==> src/rtl/fetch_unit.sv <==
// fetch_unit: PC owner and imem driver with one-entry hold buffer and redirect squash
module fetch_unit #(
  parameter logic [31:0] RESET_PC = 32'h0000_0000
) (
  input  logic        clk,
  input  logic        rst,
  input  logic        redirect_i,
  input  logic [31:0] redirect_pc_i,
  input  logic        id_ready_i,
  output logic [8:0]  imem_addr_o,
  input  logic [31:0] imem_instr_i,
  output logic [31:0] instr_o,
  output logic [31:0] pc_o,
  output logic        instr_valid_o,
  output logic        misaligned_o
);
  logic [31:0] issue_pc_q, issue_pc_d, resp_pc_q, resp_pc_d, hold_q, hold_d;
  logic        resp_valid_q, resp_valid_d, hold_valid_q, hold_valid_d, misaligned_q, misaligned_d;
  logic        advance;
  assign advance       = !resp_valid_q || id_ready_i;
  assign imem_addr_o   = issue_pc_q[10:2];
  assign instr_o       = hold_valid_q ? hold_q : imem_instr_i;
  assign pc_o          = resp_pc_q;
  assign instr_valid_o = resp_valid_q;
  assign misaligned_o  = misaligned_q;
  // a stall keeps issue_pc, so memory re-reads the word that follows the held one
  always_comb begin
    issue_pc_d   = redirect_i ? {redirect_pc_i[31:2], 2'b00} : advance ? issue_pc_q + 32'd4 : issue_pc_q;
    resp_pc_d    = (!redirect_i && advance) ? issue_pc_q : resp_pc_q;
    resp_valid_d = !redirect_i && (advance || resp_valid_q);
    hold_valid_d = !redirect_i && !advance;
    hold_d       = (!redirect_i && !advance && !hold_valid_q) ? imem_instr_i : hold_q;
    misaligned_d = redirect_i && |redirect_pc_i[1:0];
  end
  always_ff @(posedge clk or posedge rst) begin
    if (rst) begin
      issue_pc_q   <= RESET_PC;
      resp_pc_q    <= '0;
      hold_q       <= '0;
      resp_valid_q <= 1'b0;
      hold_valid_q <= 1'b0;
      misaligned_q <= 1'b0;
    end else begin
      issue_pc_q   <= issue_pc_d;
      resp_pc_q    <= resp_pc_d;
      hold_q       <= hold_d;
      resp_valid_q <= resp_valid_d;
      hold_valid_q <= hold_valid_d;
      misaligned_q <= misaligned_d;
    end
  end
endmodule

==> config.mk <==
export PLATFORM = asap7
export DESIGN_NAME = fetch_unit
export DESIGN_NICKNAME = d
export VERILOG_FILES = /design/src/rtl/fetch_unit.sv
export SDC_FILE = /design/constraint.sdc
export NUM_CORES = 1
export LEC_CHECK = 0
export BUFFER_PORTS_ARGS = -buffer_cell BUFx3_ASAP7_75t_R
export CAP_MARGIN = 20
export CELL_PAD_IN_SITES_DETAIL_PLACEMENT = 2
export CELL_PAD_IN_SITES_GLOBAL_PLACEMENT = 2
export CORE_ASPECT_RATIO = 2
export CORE_MARGIN = 1
export CORE_UTILIZATION = 36
export CORNER = TC
export CTS_CLUSTER_DIAMETER = 50
export DETAILED_ROUTE_END_ITERATION = 7
export PLACE_DENSITY = 0.88
export SYNTH_ARGS = -nofsm -noshare
export SYNTH_HDL_FRONTEND = slang
export SYNTH_SLANG_ARGS = --single-unit
==> constraint.sdc <==
# times in ps, capacitances in fF
create_clock -name clk -period 440 [get_ports clk]
set_input_delay 88 -clock clk [delete_from_list [all_inputs] [get_ports clk]]
set_output_delay 88 -clock clk [all_outputs]
set_load 10 [all_outputs]
Word level (Yosys, flattened, before mapping)
Index checks and enable logic that the tools add are counted.
Storage, ports and cells
  bits in registers: 99
  bits of input ports: 68
  output and inout port bits: 75
  word-level logic and storage cells: 23
Operators by class
  add/sub/neg operators: 1
  multiplexer cells: 3
  reductions and logical operators: 13
Operator list (number)
  two-way mux 32 bit: 3
  adder 32 x 3 -> 32 bit, second input constant: 1
  logical AND 1 bit: 5
  logical NOT 1 bit: 4
  logical OR 1 bit: 2
  nonzero test 2 bit: 1
  OR reduction 2 bit: 1

Longest topological paths before layout
Gate-level depths: netlist of run 1.
  word-level depth: 5
  gate-level depth with buffers: 6
  depth with buffers taken out: 4

Worst setup path before layout of run 1
No wires, ideal clock.
  path type: flip-flop to flip-flop
  start: register issue_pc_q[18]
  end: register issue_pc_q[22]
  library setup time: 8.5 ps
  arrival: 275.3 ps
  required time: 431.5 ps
  path slack: 156.2 ps
  stages on the path, launching flop included: 5
  path buffers: 0
  clock period less this slack: 283.8 ps
  cell sequence: DFFASRHQNx1 OR5x1 OR4x2 OR4x1 OA211x2
Between the ends
  cells in the longest elaborated chain, start to end: 3
RTL lines
  start, declared: RTL line 17  | logic [31:0] issue_pc_q, issue_pc_d, resp_pc_q, resp_pc_d, hold_q, hold_d;
  start signal, assigned: RTL line 44  | issue_pc_q <= issue_pc_d;
  adder 32 x 3 -> 32 bit: RTL line 28  | issue_pc_d = redirect_i ? {redirect_pc_i[31:2], 2'b00} : advance ? issue_pc_q + 32'd4 : issue_pc_q;
  two-way mux 32 bit (2 in a row): RTL line 28
No other way between the ends. The select of a mux whose other input is x is not followed.
A chain may end at the register's enable or synchronous reset.

Final worst setup path of run 1
  start: register hold_valid_q
  end: output instr_o[27]
Between the ends
  cells in the longest elaborated chain, start to end: 1
RTL lines
  start, declared: RTL line 18  | logic resp_valid_q, resp_valid_d, hold_valid_q, hold_valid_d, misaligned_q, misaligned_d;
  start signal, assigned: RTL line 48  | hold_valid_q <= hold_valid_d;
  two-way mux 32 bit: RTL line 22  | assign instr_o = hold_valid_q ? hold_q : imem_instr_i;
  end, declared: RTL line 12  | output logic [31:0] instr_o,
No other way between the ends.

==> results.md, run 1 <==
- Crit path buf inv count: 3
- Critical path data arrival time: 296 ps
- Hold path start: redirect_pc_i[6]
- Register area share after synthesis: 46.9%
- Row count: 76
- Vias in the first global route: 5,715
- Post-CTS Setup Inserts: 0
- Slew HR: 47.1%
- Kind of critical path: register to output pin
- Share of post-route cells with drive strength above 1: 43.0%
- Cells after synthesis: 541
- Core footprint: 211 µm²
- # H-tree levels: 3
- CTS sink count: 95
- Area leader, netlist: DFFASRHQNx1
- Design area: 97.1 µm²
- Max Cap Viol: 0
- M4 routed WL: 155 µm
- Initial Util: 36.5%
- CTS Buf Count: 9
- Worst r2r path cells: 4
- CTS Hold Buffers Added: 0
- Peak VDD IR: 0.00222 V
- HP Class: input pin to register
- Pleak: 0.0662 µW
- Worst r2r dst: issue_pc_q[16]
- Worst-path clk slew: 28 ps
- Initial DRC count: 164
- Final Hold Fails: 0
- Placed instance count: 890
- Port bufs: 140
- Hold EP: issue_pc_q[6]
- DR WL M3: 931 µm
- Number of synthesized register bits: 95
- Warnings from Yosys: 1
- Worst-path maximum fanout: 34
- Boundary Pins: 143
- Worst Tran Pin Value: 169 ps
- Syn Std Cell Area: 76.8 µm²
- Period utilization: 87.2%
- Critical path launch point type: register
- Largest net degree at the start of global routing: 49
- Clk Latency, worst-skew pair: 68 ps
- Pre-CTS setup slack: 99.1 ps
- Slowest CP cell: DFFASRHQNx1
- Critical Path RT: 352 ps
- Multi-input logic area: 34.9 µm²
- Final setup fails: 0
- Hold Path Depth: 2
- Filler-free cell count of the finished design: 906
- Final setup TNS: 0 ps
- Placed Area: 95.4 µm²
- Final HPWL DP: 1400 µm
- GR Overflow Total: 0
- M2 wire length: 712 µm
- TritonCTS clock tree: built
- Fmax: 2.61 GHz
- CP endpoint kind: output pin
- Vias: 5,610
- DIE AREA: 279 µm²
- Final worst slack: 56.4 ps
- First-pass GRT wire length: 2940 µm
- Clk buf depth: 2
- Ant. Diodes: 0
- DRC: 0
- RePlAce Congestion: 0.531
- Worst path top cell family by delay: buffers and inverters
- Drt pass-1 iters: 3
- Critical path, cell by cell: INVx2, BUFx6f, NAND2x1, OA21x2, BUFx3
- Avg Cell Area, Syn: 0.142 µm²
- RSZ-0062 raised after global routing: no
- Average wire per standard cell: 2.05 µm
- Die span in x: 12.3 µm
- Layout area overhead: 26.5%
- WL final: 1860 µm
- Final core utilization: 46.1%
- Fillers: 1,370
- Vias per inst: 6.19
- Minimum clock period: 384 ps
- CTS Root Cell: BUFx4
- Fin nets: 817
- Reg2reg start: issue_pc_q[3]
- CP Depth: 5
- Yosys cell types: 27
- Antenna Nets Post-Route: 0
- Die outline height: 22.7 µm
- Largest cells by area after synthesis: DFFASRHQNx1, OA21x2, NAND2x1
- Post-cts repair resize count: 0
- FF+latch area: 36.0 µm²
- Max-slew violations: 0
- PD cells: 7260 mW/mm²
- Top Layer Used: M5
- Skew final: 4.41 ps
- Setup slack, reg-to-reg: 103 ps
- Peak per-stage delay on the critical path: 63 ps
- Yosys top cell area share: 46.9%
- Status: completed
- Total track usage: 8.33%
## registers in the layout (all words and copies together), names as in the netlist
signal,count
hold_valid_q,1
issue_pc_q,30
hold_q,32
misaligned_o,1
pc_o,30
instr_valid_o,1
## metal layers
metal / vias to the layer above / GRT usage (%)
M1: 2126 / -
M2: 3153 / 18.3
M3: 269 / 17.0
M4: 62 / 3.12
M5: 0 / 2.47
M6: 0 / 0
M7: - / 0
## synthesized netlist by cell type
cell type / n
INVx1: 49
OR2x2: 6
AOI21x1: 3
TIEHIx1: 1
OA211x2: 7
BUFx3: 1
NAND2x1: 84
OR5x1: 13
AND2x2: 26
AND3x1: 5
OAI21x1: 16
BUFx2: 48
OR3x1: 23
XOR2x2: 6
AO22x1: 3
OR2x4: 1
NOR2x1: 3
OA21x2: 96
OR4x2: 2
DFFASRHQNx1: 95
AO21x1: 15
AOI22x1: 2
AO31x2: 3
TIELOx1: 1
OA22x2: 1
OR4x1: 24
XNOR2x2: 7
## logic make-up after synthesis
| kind of cell | synth area share [%] |
|---|---|
| AOI/OAI and AO/OA | 20.4 |
| other | 0.114 |
| and+or+nand+nor | 22.4 |
| DFF | 46.9 |
| buffers and inverters | 7.46 |
| xor gates and xnor gates | 2.72 |
## stage by stage
| step | power, µW | hold slack [ps] |
|---|---|---|
| after global routing | 730 | 28.6 |
| final | 706 | 35.1 |
| after global placement | 560 | 71.0 |
| after CTS | 710 | 31.7 |
| after floorplan | 503 | 65.1 |
| after detailed placement | 564 | 71.8 |
## cell usage in the layout, fill, tap and decap left out, types with 9 or more instances in the layout
cell,n
AND2x2,26
DFFASRHQNx1,95
OA21x2,96
BUFx4,9
INVx1,47
TIEHIx1,95
OAI21x1,16
BUFx3,144
NAND2x1,84
OR3x1,23
AO21x1,15
OR5x1,13
OR4x1,24
## worst max path at each step
stage                 startpoint     endpoint  slack [ps]
finish              hold_valid_q  instr_o[27]          56
global route        hold_valid_q  instr_o[27]          40
CTS                 hold_valid_q  instr_o[31]          58
detailed placement    redirect_i     pc_o[15]          99
global placement      redirect_i     pc_o[21]         103
floorplan                    rst    hold_q[0]         101
## where the power goes
part | internal [µW] | switching, µW | total, µW
Combinational | 105 | 157 | 262
Sequential | 263 | 31.6 | 294
Clock | 60.4 | 88.7 | 149
## layout make-up
class,count,share of cell area [%]
flip-flops and latches,95,37.1
multi-input cells,346,36.0
repair buffers,151,14.0
well taps,152,4.56
tie cells,97,4.37
inverters,49,2.25
clock buffers,12,1.41
clock inverters,4,0.345
Note: power is estimated with default switching activity, not from simulation.
==> inputs of run 2 (changes only) <==
Settings changed: CORE_UTILIZATION 36 to 38, PLACE_DENSITY 0.88 to 0.92.
Clock period 440 ps to 470 ps, I/O delays scaled along.
==> results.md, run 2 (same netlist as run 1, synthesis figures left out) <==
- Final Hold Fails: 0 (unchanged)
- Pleak: 0.0659 µW (-0.49%)
- P_int: 404 µW (-5.6%)
- Critical path data arrival time: 297 ps (+2 ps)
- CP endpoint kind: output pin
- Slew HR: 35.3% (-12 points)
- Average wire per standard cell: 2.14 µm (+4.3%)
- Row count: 74 (-2.6%)
- Commonest non-fill, non-tap cell in the layout: BUFx3
- CTS Buf Count: 9 (unchanged)
- Max Cap Viol: 0 (unchanged)
- Layout area overhead: 26.2%
- Hold Path Depth: 2 (unchanged)
- # H-tree levels: 3 (unchanged)
- Status: completed
- Die outline height: 22.1 µm (-2.4%)
- CTS sink count: 95 (unchanged)
- Clk Latency, worst-skew pair: 68 ps (about the same)
- Final worst slack: 78.6 ps (+22.3 ps)
- Critical path launch point type: register
- Initial Util: 38.5% (+2.0 points)
- Initial DRC count: 162 (-1.2%)
- Skew final: 5.59 ps (+1.18 ps)
- Boundary Pins: 143 (unchanged)
- CTS Root Cell: BUFx4
- Filler-free cell count of the finished design: 902 (-0.44%)
- RePlAce Congestion: 0.555 (+4.6%)
- Comb pwr share: 37.0% (about the same)
- Max-slew violations: 0 (unchanged)
- Final setup fails: 0 (unchanged)
- Worst-path clk slew: 30 ps (+2 ps)
- Design area: 96.9 µm² (-0.23%)
- TritonCTS clock tree: built
- Antenna Nets Post-Route: 0 (unchanged)
- Final HPWL DP: 1450 µm (+4.0%)
- Max reg flops: 32 (unchanged)
- DRC: 0 (unchanged)
- Most frequent cells in the layout: BUFx3, OA21x2, DFFASRHQNx1, TIEHIx1, NAND2x1
- Post-cts repair resize count: 0 (unchanged)
- Critical Path RT: 376 ps (+24 ps)
- Core footprint: 200 µm² (-5.2%)
- Period utilization: 83.3%
- Placed Area: 95.1 µm² (-0.31%)
- GR Overflow Total: 0 (unchanged)
- Fmax: 2.56 GHz
- Post-CTS Setup Inserts: 0 (unchanged)
- Drt pass-1 iters: 3 (unchanged)
- Placed instance count: 886 (-0.45%)
- Clk buf depth: 2 (unchanged)
- M3 Usage GRT: 18.6% (+1.6 points)
- Peak VDD IR: 0.00168 V (-24%)
- Largest net degree at the start of global routing: 58 (+18%)
- Gr busiest metal: M2
- Vias: 5,749 (+2.5%)
- WL final: 1930 µm (+3.8%)
- Vias per inst: 6.37 (+2.9%)
- Clk pwr share: 21.5% (+0.4 points)
- Sequential share of power: 41.5% (-0.2 points)
- Port bufs: 140 (unchanged)
- DIE AREA: 266 µm² (-4.6%)
- Share of post-route cells with drive strength above 1: 43.0% (unchanged)
- Vias in the first global route: 5,745 (+0.52%)
- Worst-path maximum fanout: 24 (-29%)
- GR Layer Usage M4: 3.40% (+0.28 points)
- CTS Hold Buffers Added: 0 (unchanged)
- Pre-CTS setup slack: 98.3 ps (-0.885 ps)
- Die span in x: 12.1 µm (-2.2%)
- RSZ-0062 raised after global routing: no
- Minimum clock period: 391 ps
- M2 usage: 18.9% (+0.54 points)
- Most flops, register: hold_q
- Net Sw Power: 261 µW (-5.9%)
- Fin Hold WS: 38.6 ps (+3.45 ps)
- PD cells: 6860 mW/mm² (-5.5%)
- HP Class: input pin to register
- Worst Tran Pin Value: 207 ps (+37.9 ps)
- Fin nets: 817 (unchanged)
- Total track usage: 8.85% (+0.51 points)
- Switching Fraction: 39.2% (-0.058 points)
- Final setup TNS: 0 ps (unchanged)
- Kind of critical path: register to output pin
- First-pass GRT wire length: 3010 µm (+2.4%)
- Ant. Diodes: 0 (unchanged)
- Worst r2r path cells: 4 (unchanged)
## run 2: changes by cell type in the layout (fill, tap and decap cells not counted)
cell / previous run / this run
BUFx3: 144 / 148
INVx4: 3 / 1
INVx3: 2 / 3
BUFx8: 1 / 3
BUFx2: 1 / 0
INVx5: 0 / 1
BUFx6f: 7 / 2
## run 2: layout make-up
class                   instances  area [µm²]
inverters                      49        2.19
clock inverters                 4       0.335
multi-input cells             346        34.9
flip-flops and latches         95        36.0
well taps                     148        4.32
repair buffers                151        13.4
clock buffers                  12        1.44
tie cells                      97        4.24
fillers                      1323         103
## run 2: critical path: stages, from the launching register on
cell and delay [ps]:
DFFASRHQNx1 62, INVx2 29, BUFx3 51, NAND2x1 25, OA21x2 24, BUFx3 29
## run 2: worst paths after layout
| kind | from | slack, ps | end |
|---|---|---|---|
| worst max-delay path | hold_valid_q | 79 | instr_o[14] |
| worst min-delay path | redirect_pc_i[3] | 39 | issue_pc_q[3] |
| worst max register to register | issue_pc_q[2] | 131 | issue_pc_q[16] |
| worst min register to register | hold_q[7] | 70 | hold_q[7] |
| max in group asynchronous | rst | 298 | hold_q[11] |
| min in group asynchronous | rst | 56 | hold_q[6] |
## run 2: power groups by stage
stage	registers [µW]	clock network [µW]	logic, µW
final	276	143	246
after global routing	278	152	256
after CTS	276	146	247
after detailed placement	282	0	247
after global placement	281	0	243
after floorplan	277	0	194
## run 2: through the flow
| step | util, % | power [µW] |
|---|---|---|
| after floorplan | - | 471 |
| after global placement | 47.7 | 524 |
| after detailed placement | 47.7 | 529 |
| after CTS | 48.6 | 669 |
| after global routing | 48.6 | 686 |
| final | 48.6 | 665 |
## run 2: per-layer routing
metal	vias to the layer above	wire, µm
M7	-	0
M6	0	0
M5	0	54
M4	61	153
M3	280	983
M2	3282	736
M1	2126	-
==> inputs of run 3 (changes only) <==
Settings changed: CORE_UTILIZATION 38 to 32, PLACE_DENSITY 0.92 to 0.84.
Clock period 470 ps to 350 ps, I/O delays scaled along.
==> results.md, run 3 (same netlist as run 1, synthesis figures left out) <==
- Status: completed
- CTS Root Cell: BUFx8
- Worst r2r path cells: 4 (unchanged)
- Worst Tran Pin Value: 136 ps (-70.9 ps)
- DIE AREA: 310 µm² (+16%)
- Die outline height: 23.9 µm (+8.2%)
- Critical path, cell by cell: INVx3, BUFx3, NAND2x1, OA21x2, BUFx3
- TritonCTS clock tree: built
- Critical path launch point type: register
- Die span in x: 13.0 µm (+7.5%)
- FF+latch area: 36.0 µm² (unchanged)
- Antenna Nets Post-Route: 0 (unchanged)
- Final Hold Fails: 0 (unchanged)
- # H-tree levels: 3 (unchanged)
- Share of post-route cells with drive strength above 1: 43.9% (+0.89 points)
- Worst r2r dst: issue_pc_q[16]
- RSZ-0062 raised after global routing: no
- RePlAce Congestion: 0.519 (-6.5%)
- Vias in the first global route: 5,943 (+3.4%)
- Most frequent cells in the layout: BUFx3, OA21x2, DFFASRHQNx1, TIEHIx1, NAND2x1
- Final worst slack: 17.0 ps (-61.6 ps)
- Total track usage: 8.01% (-0.83 points)
- Initial Util: 32.6% (-5.9 points)
- GR Overflow Total: 0 (unchanged)
- Final setup TNS: 0 ps (unchanged)
- Fmax: 3.00 GHz
- Port bufs: 140 (unchanged)
- Clk Latency, worst-skew pair: 57 ps (-11 ps)
- Worst-path maximum fanout: 20 (-17%)
- Crit path buf inv count: 3 (unchanged)
- Final setup fails: 0 (unchanged)
- CP endpoint kind: output pin
- M2 wire length: 640 µm (-13%)
- Peak VDD IR: 0.00324 V (+93%)
- Initial DRC count: 79 (-51%)
- First-pass GRT wire length: 3120 µm (+3.5%)
- Top Layer Used: M5
- PD cells: 9490 mW/mm² (+38%)
- Fillers: 1,445 (+9.2%)
- Max Cap Viol: 0 (unchanged)
- CTS sink count: 95 (unchanged)
- Slew HR: 57.4% (+22 points)
- Worst path top cell family by delay: buffers and inverters
- Setup slack, reg-to-reg: 21 ps (-111 ps)
- Row count: 80 (+8.1%)
- Peak per-stage delay on the critical path: 63 ps (about the same)
- Kind of critical path: register to output pin
- Layout area overhead: 29.2%
- Boundary Pins: 143 (unchanged)
- Crit path top cell by count: BUFx3
- Period utilization: 95.1%
- Commonest non-fill, non-tap cell in the layout: BUFx3
- Pre-CTS setup slack: 28.2 ps (-70.0 ps)
- Vias: 5,621 (-2.2%)
- Average wire per standard cell: 2.17 µm (+1.4%)
- DRC: 0 (unchanged)
- Drt pass-1 iters: 4 (+1)
- Skew final: 3.93 ps (-1.66 ps)
- Pleak: 0.0693 µW (+5.2%)
- Vias per inst: 6.07 (-4.8%)
- Fin nets: 829 (+1.5%)
- Worst-path clk slew: 20 ps (-10 ps)
- Most flops, register: hold_q
- HP Class: input pin to asynchronous set/reset pin
- Critical path data arrival time: 263 ps (-34 ps)
- Final HPWL DP: 1610 µm (+11%)
- Minimum clock period: 333 ps
- Reg2reg start: issue_pc_q[3]
- M4 routed WL: 145 µm (-5.2%)
- Core footprint: 236 µm² (+18%)
- Ant. Diodes: 0 (unchanged)
- Max reg flops: 32 (unchanged)
- CTS Buf Count: 9 (unchanged)
- Clk buf depth: 2 (unchanged)
- Multi-input logic area: 34.9 µm² (unchanged)
- Slowest CP cell: DFFASRHQNx1
- Largest net degree at the start of global routing: 44 (-24%)
- DR WL M3: 1130 µm (+15%)
- Max-slew violations: 0 (unchanged)
- WL final: 2010 µm (+4.0%)
- Critical Path RT: 280 ps (-96 ps)
-- run 3: changes by cell type in the layout (fill, tap and decap cells not counted), sizes merged --
cell,delta
BUF,+12
-- run 3: area by class of cell --
cell class,count,share of cell area [%]
sequential,95,36.3
tap,160,4.70
timing repair buffer,163,14.9
clock buffer,12,2.04
multi-input combinational,346,35.2
tie,97,4.28
clock inverter,4,0.338
inverter,49,2.22
-- run 3: where the power goes --
group	switching (µW)	leakage (µW)	internal [µW]
combinational	202	0.0487	135
clock	116	0.00315	117
sequential	38.0	0.0175	332
-- run 3: worst max-delay path by stage --
| stage | from | endpoint | slack (ps) | cells past startpoint |
|---|---|---|---|---|
| after detailed placement | issue_pc_q[3] | issue_pc_q[16] | 28 | 4 |
| final | hold_valid_q | instr_o[19] | 17 | 5 |
| after global placement | issue_pc_q[3] | issue_pc_q[16] | 38 | 4 |
| after global routing | hold_valid_q | instr_o[23] | 3 | 5 |
| after CTS | hold_valid_q | instr_o[23] | 2 | 5 |
| after floorplan | rst | hold_q[0] | 29 | 1 |
-- run 3: timing repair --
action	in CTS	in global routing
endpoints found under the setup margin	0	16
setup buffers	0	0
endpoints found under the hold margin	0	0
hold buffers	0	0
gates resized for setup	0	1
-- run 3: routing by layer --
| layer | track usage [%] | up-vias |
|---|---|---|
| M7 | 0 | - |
| M6 | 0 | 0 |
| M5 | 2.78 | 0 |
| M4 | 2.78 | 75 |
| M3 | 18.9 | 242 |
| M2 | 14.1 | 3154 |
| M1 | - | 2150 |
-- run 3: metrics by stage --
stage	area (µm²)	util, %	hold WS (ps)	total power [µW]	cells
floorplan	80.9	-	65.1	633	636
global placement	96.8	41.1	70.9	709	910
detailed placement	96.8	41.1	71.7	716	910
CTS	99.2	42.1	28.3	949	926
global route	99.2	42.1	27.1	972	926
finish	99.2	42.1	29.3	941	926
